## config.mk

```make
export PLATFORM = ihp-sg13g2
export DESIGN_NAME = hsv_colour_bbox
export DESIGN_NICKNAME = d
export VERILOG_FILES = /design/src/rtl/hsv_colour_bbox.sv
export SDC_FILE = /design/constraint.sdc
export NUM_CORES = 1
export LEC_CHECK = 0
export ABC_AREA = 1
export BUFFER_PORTS_ARGS = -buffer_cell sg13g2_buf_2
export CAP_MARGIN = 10
export CORE_ASPECT_RATIO = 0.6
export CORE_MARGIN = 30
export CORE_UTILIZATION = 36
export DETAILED_ROUTE_END_ITERATION = 7
export HOLD_SLACK_MARGIN = 0.08
export SYNTH_ARGS = -nofsm -noshare
export SYNTH_HDL_FRONTEND = slang
export SYNTH_SLANG_ARGS = --single-unit
```

## constraint.sdc

```tcl
create_clock -name clk -period 3.65 [get_ports clk]
set_input_delay 0.73 -clock clk [delete_from_list [all_inputs] [get_ports clk]]
set_output_delay 0.73 -clock clk [all_outputs]
set_load 0.02 [all_outputs]
```

## src/rtl/hsv_colour_bbox.sv

```systemverilog
// HSV colour-window classifier with per-frame bounding box, match count and mask.
// HSV_COLOUR_BBOX_RUN_FILTER_EN: count a pixel only if the previous pixel in its row also matched.
module hsv_colour_bbox #(
  parameter int IMAGE_W = 640,
  parameter int IMAGE_H = 480,
  parameter int XW      = 11,
  parameter int YW      = 10,
  parameter int CNT_W   = 19
) (
  input  logic             clk,
  input  logic             rst,
  input  logic [8:0]       hsv_h,
  input  logic [7:0]       hsv_s,
  input  logic [7:0]       hsv_v,
  input  logic             in_valid,
  input  logic             in_sop,
  input  logic             in_eop,
  input  logic [8:0]       h_min,
  input  logic [8:0]       h_max,
  input  logic [7:0]       s_min,
  input  logic [7:0]       v_min,
  output logic             mask_out,
  output logic             mask_valid,
  output logic             bbox_valid,
  output logic             bbox_found,
  output logic [XW-1:0]    x_min,
  output logic [XW-1:0]    x_max,
  output logic [YW-1:0]    y_min,
  output logic [YW-1:0]    y_max,
  output logic [CNT_W-1:0] match_cnt
);

  typedef enum logic {IDLE, ACTIVE} state_t;

  localparam logic [XW-1:0] X_LAST = XW'(IMAGE_W - 1);
  localparam logic [YW-1:0] Y_LAST = YW'(IMAGE_H - 1);

  state_t state_q, state_d;

  logic [XW-1:0]    x_q, cx, nx;
  logic [YW-1:0]    y_q, cy, ny;
  logic             accept, hue_ok, match, counted;

  logic             found_q, found_b, found_d;
  logic [XW-1:0]    xmin_q, xmin_b, xmin_d;
  logic [XW-1:0]    xmax_q, xmax_b, xmax_d;
  logic [YW-1:0]    ymin_q, ymin_b, ymin_d;
  logic [YW-1:0]    ymax_q, ymax_b, ymax_d;
  logic [CNT_W-1:0] cnt_q, cnt_b, cnt_d;

  assign accept = in_valid && (state_q == ACTIVE || in_sop);
  assign cx     = in_sop ? '0 : x_q;
  assign cy     = in_sop ? '0 : y_q;

  assign hue_ok = (h_min <= h_max)
                ? (hsv_h >= h_min && hsv_h <= h_max)
                : (hsv_h >= h_min || hsv_h <= h_max);
  assign match  = hue_ok && hsv_s >= s_min && hsv_v >= v_min;

`ifdef HSV_COLOUR_BBOX_RUN_FILTER_EN
  logic prev_q;
  assign counted = match && prev_q && (cx != '0);

  always_ff @(posedge clk) begin
    if (rst)         prev_q <= 1'b0;
    else if (accept) prev_q <= match;
  end
`else
  assign counted = match;
`endif

  // A sop pixel starts from empty accumulators, discarding any partial frame
  assign found_b = in_sop ? 1'b0 : found_q;
  assign xmin_b  = in_sop ? '0 : xmin_q;
  assign xmax_b  = in_sop ? '0 : xmax_q;
  assign ymin_b  = in_sop ? '0 : ymin_q;
  assign ymax_b  = in_sop ? '0 : ymax_q;
  assign cnt_b   = in_sop ? '0 : cnt_q;

  always_comb begin
    found_d = found_b;
    xmin_d  = xmin_b;
    xmax_d  = xmax_b;
    ymin_d  = ymin_b;
    ymax_d  = ymax_b;
    cnt_d   = cnt_b;
    if (counted) begin
      found_d = 1'b1;
      xmin_d  = (!found_b || cx < xmin_b) ? cx : xmin_b;
      xmax_d  = (!found_b || cx > xmax_b) ? cx : xmax_b;
      ymin_d  = (!found_b || cy < ymin_b) ? cy : ymin_b;
      ymax_d  = (!found_b || cy > ymax_b) ? cy : ymax_b;
      cnt_d   = (&cnt_b) ? cnt_b : cnt_b + 1'b1;
    end
  end

  always_comb begin
    nx = cx + 1'b1;
    ny = cy;
    if (cx == X_LAST) begin
      nx = '0;
      ny = (cy == Y_LAST) ? cy : cy + 1'b1;
    end
  end

  always_comb begin
    state_d = state_q;
    if (accept) begin
      if (in_eop)      state_d = IDLE;
      else if (in_sop) state_d = ACTIVE;
    end
  end

  always_ff @(posedge clk) begin
    if (rst) begin
      state_q    <= IDLE;
      x_q        <= '0;
      y_q        <= '0;
      found_q    <= 1'b0;
      xmin_q     <= '0;
      xmax_q     <= '0;
      ymin_q     <= '0;
      ymax_q     <= '0;
      cnt_q      <= '0;
      mask_out   <= 1'b0;
      mask_valid <= 1'b0;
      bbox_valid <= 1'b0;
      bbox_found <= 1'b0;
      x_min      <= '0;
      x_max      <= '0;
      y_min      <= '0;
      y_max      <= '0;
      match_cnt  <= '0;
    end else begin
      state_q    <= state_d;
      mask_valid <= accept;
      mask_out   <= accept && match;
      bbox_valid <= accept && in_eop;
      if (accept) begin
        x_q     <= nx;
        y_q     <= ny;
        found_q <= found_d;
        xmin_q  <= xmin_d;
        xmax_q  <= xmax_d;
        ymin_q  <= ymin_d;
        ymax_q  <= ymax_d;
        cnt_q   <= cnt_d;
        if (in_eop) begin
          bbox_found <= found_d;
          x_min      <= found_d ? xmin_d : '0;
          x_max      <= found_d ? xmax_d : '0;
          y_min      <= found_d ? ymin_d : '0;
          y_max      <= found_d ? ymax_d : '0;
          match_cnt  <= found_d ? cnt_d : '0;
        end
      end
    end
  end

endmodule

```

# Yosys cells after proc, flatten, opt, wreduce, memory -nomap -nowiden
# Index checks and enable logic that the tools add are counted.
[totals]
input_bits = 64
ff_bits = 149
out_inout_bits = 65
[op_classes]
n_addsub = 3
reduce_logical = 17
mux = 30
n_eq_ne = 2
n_lt_le_gt_ge = 9
[ops]
columns = ["cell", "n"]
rows = [
  ["10-bit 2-to-1 mux", 11],
  ["11-bit 2-to-1 mux", 10],
  ["19-bit 2-to-1 mux", 4],
  ["19-bit by 1-bit adder with 19-bit output (second input constant)", 1],
  ["19-bit AND reduction", 1],
  ["9-bit less-or-equal comparator", 2],
  ["8-bit >= comparator", 2],
  ["11-bit by 1-bit adder with 11-bit output (second input constant)", 1],
  ["11-bit by 10-bit == test with 1-bit output (second input constant)", 1],
  ["11-bit greater-than comparator", 1],
  ["11-bit < comparator", 1],
  ["10-bit by 1-bit adder with 10-bit output (second input constant)", 1],
  ["10-bit by 9-bit == test with 1-bit output (second input constant)", 1],
  ["10-bit greater-than comparator", 1],
  ["10-bit < comparator", 1],
  ["9-bit >= comparator", 1],
  ["1-bit logical AND", 6],
  ["1-bit logical OR", 6],
  ["1-bit 2-to-1 mux", 5],
  ["2-bit AND reduction", 2],
  ["2-bit nonzero test", 1],
  ["1-bit zero test", 1],
]

# Longest topological paths before layout
# Gate-level depths: netlist of the first run.
[depth]
word_depth = 7
mapped_depth = 24

# Least setup slack after synthesis of the first run
# Ideal clock, no wire load.
[synth_timing]
path_type = "in2reg"
startpoint = "input in_sop"
endpoint = "register y_q[8]"
t_arrival_ns = 2.117
cell_stages = 18
slack_ns = 1.410
path_cell_list = "buf_16 inv_8 nand2_2 nor3_2 nand3_1 nor3_2 and3_2 nand2_2 nor2_2 nand2_2 nor2_2 inv_2 nor3_2 nand2_2 nor3_2 nand2_2 inv_1 nor3_2"
[synth_via]
elab_chain_cells = 4
[synth_lines]
columns = ["item", "line", "source"]
rows = [
  ["from (decl)", "16", "input logic in_sop,"],
  ["10-bit 2-to-1 mux", "53", "assign cy = in_sop ? '0 : y_q;"],
  ["10-bit by 1-bit adder with 10-bit output or 10-bit by 9-bit == test with 1-bit output (tied branches)", "102", "ny = (cy == Y_LAST) ? cy : cy + 1'b1;"],
  ["10-bit 2-to-1 mux", "102", ""],
  ["10-bit 2-to-1 mux", "100", "if (cx == X_LAST) begin"],
  ["to (signal assigned)", "141", "y_q <= ny;"],
  ["to (decl)", "41", "logic [YW-1:0] y_q, cy, ny;"],
]
# Several ways; a longest one is shown, not always the timed one.
# A chain may end at the register's enable or synchronous reset.

# Worst setup path after layout of the first run
[layout_timing]
startpoint = "input in_sop"
endpoint = "register x_max[5]"
[layout_via]
elab_chain_cells = 6
[layout_lines]
columns = ["item", "line", "source"]
rows = [
  ["11-bit 2-to-1 mux (tied with other cells)", "52", "assign cx = in_sop ? '0 : x_q;"],
  ["11-bit greater-than comparator or 1-bit zero test (tied branches)", "90", "xmax_d = (!found_b || cx > xmax_b) ? cx : xmax_b;"],
  ["1-bit logical OR", "90", ""],
  ["11-bit 2-to-1 mux", "90", ""],
  ["11-bit 2-to-1 mux", "87", "if (counted) begin"],
  ["11-bit 2-to-1 mux", "151", "x_max <= found_d ? xmax_d : '0;"],
  ["to (signal assigned)", "151", ""],
  ["to (decl)", "27", "output logic [XW-1:0] x_max,"],
]
# Several ways; a longest one is shown, not always the timed one.

==> metrics.md, run 1 <==
| Metric | Value |
|---|---|
| Synth cell types | 31 |
| Syn avg cell area | 12.8 µm² |
| Maximum root-to-sink buffer count | 3 |
| Final hold vios | 0 |
| Switching power | 0.000882 W |
| Number of detailed-routing iterations run before antenna repair | 4 |
| CP Launch Type | primary input |
| First-pass GRT wire length | 61.2 mm |
| Simple logic cell fraction of the synthesized area | 0.287 |
| Min Tclk post-route | 2680 ps |
| Logic pwr share | 0.082 |
| # diodes | 0 |
| CTS tree | built |
| CTS Sinks | 149 |
| Worst Path Max Fanout | 8 |
| Worst Skew | 7.05 ps |
| RePlAce Congestion | 0.496 |
| Clk slew on worst S/H paths | 20 ps |
| Metal2 WL | 19.1 mm |
| Total power | 0.00460 W |
| FF+latch count, synth | 149 |
| Crit path largest cell delay | 200 ps |
| R2R Path Start | x_q[1] |
| Complex-gate fraction of the synthesized area | 0.170 |
| Largest family of logic cells by synthesized area | simple AND/OR/NAND/NOR gates |
| WS Path Type | in -> reg |
| Critical Path AT | 2920 ps |
| Max cap viols | 0 |
| Period utilization | 0.733 |
| Vias in the first global route | 9394 |
| Well tap count | 0 |
| Metal3 Wirelength | 19.9 mm |
| Wirelength per Cell | 24.2 µm |
| Hold depth | 1 |
| Int Pwr | 0.00372 W |
| Commonest non-fill, non-tap cell in the layout | nand2_1 |
| Metal4 WL | 920 µm |
| Peak supply drop | 19.7 mV |
| CTS Root Cell | buf_8 |
| Total Nets Final | 1706 |
| Largest net degree at the start of global routing | 17 |
| DP HPWL | 32.6 mm |
| Top delay family on crit path | simple AND/OR/NAND/NOR gates |
| Ys Warns | 1 |
| Worst hold slack | 280 ps |
| Critical path's slowest cell | nand2_1 |
| Hold path start | x_q[10] |
| Max-fanout violation count | 1 |
| Die H | 226 µm |
| Full die area | 76100 µm² |
| Cts bufs inserted | 49 |
| Post-synthesis sequential area ratio | 0.441 |
| Synthesized instance count | 1296 |
| RSZ-0062 raised after global routing | false |
| Worst EP required | 3890 ps |
| Insertion delay to the later sink of the worst-skew pair | 380 ps |
| Max-slew violations | 0 |
| Worst setup EP type | flop |
| Xor/xnor share of the synthesized area | 0.00439 |
| Pleak | 1610 nW |
| Reg2reg setup slack | 1490 ps |
| Mapped Area | 16500 µm² |
| Wirelength, routed | 39.9 mm |
| R2R Path End | x_max[5] |
| CORE AREA | 44900 µm² |
| Crit-path most repeated cell | nand2_1 |
| Status | finished with violations |
| Number of remaining DRC errors | 0 |
| Vias/cell | 5.54 |
| Hold Path End | x_q[10] |
| CP Buf/Inv Count | 6 |
| Reg2Reg Depth | 20 |
| Routed Antenna Nets | 0 |
| Iter 0 DRT Violations | 394 |
| Row count | 43 |
| Vias | 9153 |
| Clock network fraction of total power | 0.413 |
| Cell Pwr Density | 226 nW/µm² |
| Post-route setup TNS | 0 ps |
| Least-Margin Pin Slew | 340 ps |
| I/O pin cnt | 129 |
| Post-CTS setup buffer count | 0 |
| Slew margin rel. | 0.864 |
| Port bufs | 128 |
| Initial antenna violation count | 0 |
| Flop pwr share | 0.505 |
| Failing checks | fanout limit |
| Multiplexer share of the synthesized area | 0 |
| Cells along the critical path | buf_2 > buf_1 > buf_1 > buf_1 > nor2_1 > a22oi_1 > o21ai_1 > nand3_1 > nand2_1 > nand3_1 > nand2_1 > nand2_1 > nand2_1 > nand2_1 > nand2_1 > nand2_1 > inv_1 > buf_1 > nand2_1 > nand2_1 > o21ai_1 |
| Fmax | 374 MHz |
| Utilization after layout | 0.453 |
| Final setup fails | 0 |
| Die X | 337 µm |
| Worst Hold Class | reg -> reg |
| Htree depth | 5 |
| Hold buffer count at CTS | 0 |
| Grt ovf | 0 |
| Total track usage | 0.0680 |
| Share of cells above drive strength 1 | 0.119 |
| Leading cell types in the layout, fill and taps excluded | nand2_1 (309), inv_1 (186), o21ai_1 (160) |
| Layout area overhead | 23.1% |
| Switching Share | 0.192 |
| Post-CTS sizing | 0 |
| Starting Density | 0.368 |
## logic make-up after synthesis
kind of cell / after synthesis
compound gates: 297
xor+xnor: 5
buf+inv: 246
flops: 149
other cells: 1
simple gates: 598
## worst max path at each step
stage / from / to / depth (start not counted)
after floorplan: in_sop / y_q[8] / 18
after global placement: in_sop / x_max[9] / 21
after detailed placement: in_sop / x_max[5] / 21
after CTS: in_sop / x_max[5] / 21
after global routing: hsv_h[6] / x_max[10] / 20
final: in_sop / x_max[5] / 21
## routing by layer
metal / vias to the layer above / part of all wire / global-route usage
Metal5: - / 0.00058 / 0
Metal4: 2 / 0.023 / 0.000111
Metal3: 189 / 0.50 / 0.128
Metal2: 4084 / 0.48 / 0.145
Metal1: 4878 / - / -
## worst register-to-register path: stages, from the launching register on
cell and delay, ps:
dfrbpq_1 180, inv_1 110, nor2_1 130, nand2_1 80, o21ai_1 50, a21oi_1 60
o21ai_1 140, nand3_1 100, nand2_1 50, nand3_1 80, nand2_1 50, nand2_1 50
nand2_1 40, nand2_1 70, nand2_1 50, nand2_1 200, inv_1 180, buf_1 190
nand2_1 90, nand2_1 70, o21ai_1 70
## power groups by stage
| stage | registers [W] | logic, W | clock network, W |
|---|---|---|---|
| 6_report | 0.00232 | 0.000378 | 0.00190 |
| 5_1_grt | 0.00233 | 0.000425 | 0.00201 |
| 4_1_cts | 0.00232 | 0.000372 | 0.00193 |
| 3_5_place_dp | 0.00234 | 0.000370 | 0 |
| 3_3_place_gp | 0.00234 | 0.000364 | 0 |
| 2_1_floorplan | 0.00233 | 0.000260 | 0 |
## sequential cells by signal, summed over array words and instances, names as in the netlist, 10 cells and up
name       count
cnt_q         19
match_cnt     19
x_max         11
x_min         11
x_q           11
xmax_q        11
xmin_q        11
y_max         10
y_min         10
y_q           10
ymax_q        10
ymin_q        10
## stage by stage
| stage | setup slack (ps) | std cells | area [µm²] |
|---|---|---|---|
| finish | 973 | 1651 | 20400 |
| CTS | 1040 | 1651 | 20400 |
| global placement | 701 | 1591 | 18800 |
| detailed placement | 645 | 1591 | 18800 |
| floorplan | 1410 | 1444 | 17600 |
| global route | 780 | 1651 | 20400 |
## Yosys cell counts (all sizes together)
cell type	instances	area, µm²
nand2	315	2310
inv	179	992
o21ai	160	1450
dfrbpq	149	7300
nor2	116	853
a21oi	88	798
nand3	87	789
buf	67	606
a22oi	37	401
nor3	31	318
nand2b	20	181
nand4	10	109
nor2b	9	81.6
a221oi	7	102
nor4	6	65.3
a21o	5	63.5
xnor2	5	72.6
and3	2	25.4
and2	1	9.07
nand3b	1	12.7
tiehi	1	7.26
## final cells by class
type                    count  area [µm²]
fillers                  2841       24600
multi-input cells         900        7640
flip-flops and latches    149        7300
repair buffers            214        1790
clock buffers              49        1500
tie cells                 149        1080
inverters                 179         992
clock inverters            11        59.9
(Power assumes the default switching activity.)
==> inputs of run 2 (changes only) <==
Clock period 3.65 ns to 2.5 ns, I/O delays scaled along.
==> metrics.md, run 2 (synthesis results as in run 1) <==
| Metric | Value |
|---|---|
| Worst setup EP type | flop |
| Hold buffer count at CTS | 0 |
| Period utilization | 0.844 |
| Iter 0 DRT Violations | 509 |
| Pleak | 1600 nW |
| Total track usage | 0.0692 |
| Vias | 9296 |
| Hold Path End | y_max[8] |
| CORE AREA | 44900 µm² |
| CTS Root Cell | buf_8 |
| Least-Margin Pin Slew | 319 ps |
| # diodes | 0 |
| Post-CTS setup buffer count | 0 |
| Total power | 0.00673 W |
| CTS Sinks | 149 |
| Worst Skew | 7.00 ps |
| Utilization after layout | 0.461 |
| Htree depth | 5 |
| Cts bufs inserted | 49 |
| Top flop regs | cnt_q (19), match_cnt (19) |
| Seq. cell area | 7300 µm² |
| Die X | 337 µm |
| Max-slew violations | 0 |
| Number of remaining DRC errors | 0 |
| Post-route setup TNS | 0 ps |
| Vias in the first global route | 9720 |
| Area of the multi-input gates | 7640 µm² |
| Maximum root-to-sink buffer count | 3 |
| Failing checks | fanout limit |
| CTS tree | built |
| Critical path origin | hsv_h[6] |
| Max-fanout violation count | 1 |
| Worst Hold Class | reg -> reg |
| Wirelength, routed | 40.7 mm |
| DP HPWL | 33.5 mm |
| Largest net degree at the start of global routing | 17 |
| Pre-CTS setup slack | 17.2 ps |
| Wirelength per Cell | 24.1 µm |
| Status | finished with violations |
| Full die area | 76100 µm² |
| CP Launch Type | primary input |
| Well tap count | 0 |
| I/O pin cnt | 129 |
| First-pass GRT wire length | 62.5 mm |
| Hold depth | 2 |
| Post-Place Cells | 1628 |
| Post-CTS sizing | 0 |
| Peak supply drop | 12.8 mV |
| Share of cells above drive strength 1 | 0.130 |
| Commonest non-fill, non-tap cell in the layout | nand2_1 |
| R2R Path End | ymax_q[0] |
| Critical Path AT | 2340 ps |
| Grt ovf | 0 |
| Starting Density | 0.368 |
| Row count | 43 |
| Slew margin rel. | 0.873 |
| RePlAce Congestion | 0.490 |
| PnR worst setup slack | 389 ps |
| RSZ-0062 raised after global routing | false |
| Hold path start | y_max[8] |
| Fmax | 474 MHz |
| Clk slew on worst S/H paths | 20 ps |
| Cell Pwr Density | 325 nW/µm² |
| Worst Path Max Fanout | 8 |
| Reg2Reg Depth | 14 |
| R2R Path Start | y_q[9] |
| Final hold vios | 0 |
| Insertion delay to the later sink of the worst-skew pair | 370 ps |
| WS Path Type | in -> reg |
| Max cap viols | 0 |
| Number of detailed-routing iterations run before antenna repair | 5 |
| Reg2reg setup slack | 560 ps |
| Fill cell count | 2810 |
| Leading cell types in the layout, fill and taps excluded | nand2_1 (309), inv_1 (186), o21ai_1 (160) |
| Final setup fails | 0 |
| Initial antenna violation count | 0 |
| Total Nets Final | 1743 |
| Min Tclk post-route | 2110 ps |
| Port bufs | 128 |
| Routed Antenna Nets | 0 |
| Vias/cell | 5.51 |
| Die H | 226 µm |
| Final Non-Filler Cells | 1688 |
| Layout area overhead | 25.3% |
| Worst EP required | 2730 ps |
[run 2: cell types whose count changed in the layout (fill, tap and decap cells not counted), sizes merged]
cell  before  now
buf      263  300
[run 2: through the flow]
stage | instance area, µm² | hold slack [ps]
2_1_floorplan | 17600 | 260
3_3_place_gp | 19200 | 278
3_5_place_dp | 19200 | 282
4_1_cts | 20700 | 289
5_1_grt | 20700 | 297
6_report | 20700 | 285
[run 2: area by class of cell]
class,count,share of cell area
Timing Repair Buffer,251,0.104
Tie cell,149,0.0521
Inverter,179,0.0479
Sequential cell,149,0.352
Multi-Input combinational cell,900,0.369
Clock inverter,11,0.00289
Clock buffer,49,0.0725
[run 2: worst max-delay path, cell delays in order]
cell	delay, ps
buf_2	80
xnor2_1	100
nand2_1	120
nand2b_1	110
nor2_1	70
nor2_1	40
nand2_1	40
nand2_1	50
nand2_1	50
nor2_1	40
nor2_1	100
nand2_1	110
buf_1	130
a21oi_1	100
nand2_1	100
buf_1	240
buf_1	240
o21ai_1	140
[run 2: layer usage]
layer | global-route usage | wire [µm] | vias up
Metal1 | - | - | 4964
Metal2 | 0.146 | 19500 | 4125
Metal3 | 0.131 | 20300 | 202
Metal4 | 0.000444 | 852 | 5
Metal5 | 0 | 23 | -
[run 2: power breakdown]
part           internal (W)  switching (W)
clock network       0.00191       0.000858
logic              0.000193       0.000379
registers           0.00334      0.0000511
[run 2: worst max-delay path by stage]
| stage | slack, ps | depth (start not counted) | to |
|---|---|---|---|
| global placement | 80 | 18 | x_max[7] |
| CTS | 410 | 18 | x_max[7] |
| finish | 390 | 18 | x_max[7] |
| detailed placement | 20 | 18 | x_max[7] |
| floorplan | 490 | 18 | y_q[8] |
| global route | 180 | 20 | x_max[10] |
==> inputs of run 3 (changes only) <==
Clock period 2.5 ns to 2.09 ns, I/O delays scaled along.
==> metrics.md, run 3 (synthesis results as in run 1) <==
| Metric | Value |
|---|---|
| CP Buf/Inv Count | 5 |
| Grt ovf | 0 |
| Full die area | 76100 µm² |
| Switching Share | 0.192 |
| Utilization after layout | 0.480 |
| Final hold vios | 0 |
| Row count | 43 |
| Post-CTS sizing | 0 |
| Post-CTS setup buffer count | 0 |
| Worst setup path endpoint | ymax_q[0] |
| Worst EP required | 2340 ps |
| Insertion delay to the later sink of the worst-skew pair | 380 ps |
| Reg2reg setup slack | 230 ps |
| R2R Path Start | y_q[9] |
| Total track usage | 0.0713 |
| Logic pwr share | 0.089 |
| CTS Root Cell | buf_8 |
| Reg2Reg Depth | 15 |
| Top delay family on crit path | simple AND/OR/NAND/NOR gates |
| Int Pwr | 0.00655 W |
| Vias in the first global route | 9811 |
| Starting Density | 0.368 |
| Die H | 226 µm |
| DP HPWL | 34.4 mm |
| Peak supply drop | 14.9 mV |
| Cts bufs inserted | 49 |
| Clk slew on worst S/H paths | 30 ps |
| Wirelength, routed | 41.6 mm |
| Critical Path AT | 2150 ps |
| Htree depth | 5 |
| Number of remaining DRC errors | 0 |
| Worst Skew | 6.89 ps |
| Layout area overhead | 30.4% |
| CTS Sinks | 149 |
| Iter 0 DRT Violations | 377 |
| Routed Antenna Nets | 0 |
| Initial antenna violation count | 0 |
| Share of cells above drive strength 1 | 0.136 |
| Fmax | 527 MHz |
| Port bufs | 128 |
| Total Nets Final | 1827 |
| Hold buffer count at CTS | 0 |
| # diodes | 0 |
| Switching power | 0.00156 W |
| R2R Path End | ymax_q[0] |
| Post-route cell area | 21600 µm² |
| Metal2 WL | 19.9 mm |
| Hold depth | 2 |
| Status | finished with violations |
| Crit path largest cell delay | 190 ps |
| WS Path Type | in -> reg |
| I/O pin cnt | 129 |
| Flop pwr share | 0.500 |
| Max cap viols | 0 |
| Cell Pwr Density | 376 nW/µm² |
| Min Tclk post-route | 1900 ps |
| Well tap count | 0 |
| RSZ-0062 raised after global routing | false |
| Commonest non-fill, non-tap cell in the layout | nand2_1 |
| Final setup fails | 0 |
| Cells along the critical path | buf_2 > buf_8 > nor2_1 > inv_1 > nor2_1 > nor4_1 > nand3_1 > nor3_1 > nand4_1 > a21oi_1 > nand2b_1 > buf_4 > buf_4 > nor2_1 > a21oi_1 > a21oi_1 |
| RePlAce Congestion | 0.498 |
| Vias | 9539 |
| Period utilization | 0.908 |
| Metal3 Wirelength | 20.7 mm |
| Worst Path Max Fanout | 8 |
| Worst hold slack | 241 ps |
| CP Launch Type | primary input |
| Critical path origin | in_sop |
| Worst setup EP type | flop |
| Largest net degree at the start of global routing | 17 |
| Vias/cell | 5.38 |
| First-pass GRT wire length | 63.9 mm |
| Die X | 337 µm |
| Max-slew violations | 0 |
| Wirelength per Cell | 23.5 µm |
| Final Non-Filler Cells | 1772 |
| Top flop regs | cnt_q (19), match_cnt (19) |
| Leading cell types in the layout, fill and taps excluded | nand2_1 (309), inv_1 (186), buf_1 (162) |
| Least-Margin Pin Slew | 297 ps |
| Metal4 WL | 980 µm |
| Post-Place Cells | 1712 |
| CTS tree | built |
| Critical path's slowest cell | nor4_1 |
| Failing checks | fanout limit |
| Number of detailed-routing iterations run before antenna repair | 5 |
| Slew margin rel. | 0.881 |
| CP Depth | 16 |
| Pleak | 1550 nW |
| Clock network fraction of total power | 0.410 |
| Max-fanout violation count | 1 |
| Worst Hold Class | in -> reg |
| Cell Area, Placed | 20000 µm² |
| Maximum root-to-sink buffer count | 3 |
| CORE AREA | 44900 µm² |
[run 3: per-stage QoR]
step	power (W)	TNS, ps	setup slack, ps
after global routing	0.00837	0	6.57
after global placement	0.00478	-2850	-127
after floorplan	0.00452	0	162
after detailed placement	0.00480	-6350	-151
after CTS	0.00813	0	240
final	0.00811	0	192
[run 3: worst min path at each step]
stage | to | slack (ps) | start
CTS | mask_valid | 210 | rst
global route | mask_valid | 230 | rst
global placement | y_max[7] | 280 | y_max[7]
floorplan | x_q[10] | 260 | x_q[10]
detailed placement | match_cnt[5] | 280 | match_cnt[5]
finish | mask_valid | 240 | rst
[run 3: power by group through the flow]
stage               registers, W  clock network, W  logic (W)
floorplan                0.00407                 0   0.000454
global placement         0.00409                 0   0.000698
detailed placement       0.00409                 0   0.000711
CTS                      0.00406           0.00336   0.000716
global route             0.00406           0.00349   0.000816
finish                   0.00406           0.00333   0.000724
[run 3: layout make-up]
type	instances	area [µm²]
Fill cell	2811	23400
Multi-Input combinational cell	900	7640
Sequential cell	149	7300
Timing Repair Buffer	335	2990
Clock buffer	49	1500
Tie cell	149	1080
Inverter	179	992
Clock inverter	11	59.9
[run 3: metal layers]
layer / vias to the layer above / track usage / share of wire
Metal1: 5130 / - / -
Metal2: 4230 / 0.154 / 0.48
Metal3: 175 / 0.132 / 0.50
Metal4: 4 / 0.000776 / 0.024
Metal5: - / 0 / 0.00091
[run 3: worst reg2reg max path, stage by stage (launching register included)]
cell and delay, ps:
dfrbpq_1 210, inv_1 60, nor2_1 50, inv_1 60, nor2_1 50, nor4_1 190, nand3_1 140, nor3_1 180
nand4_1 130, a21oi_1 100, nand2b_1 80, buf_4 110, buf_4 120, nor2_1 40, a21oi_1 110, a21oi_1 90
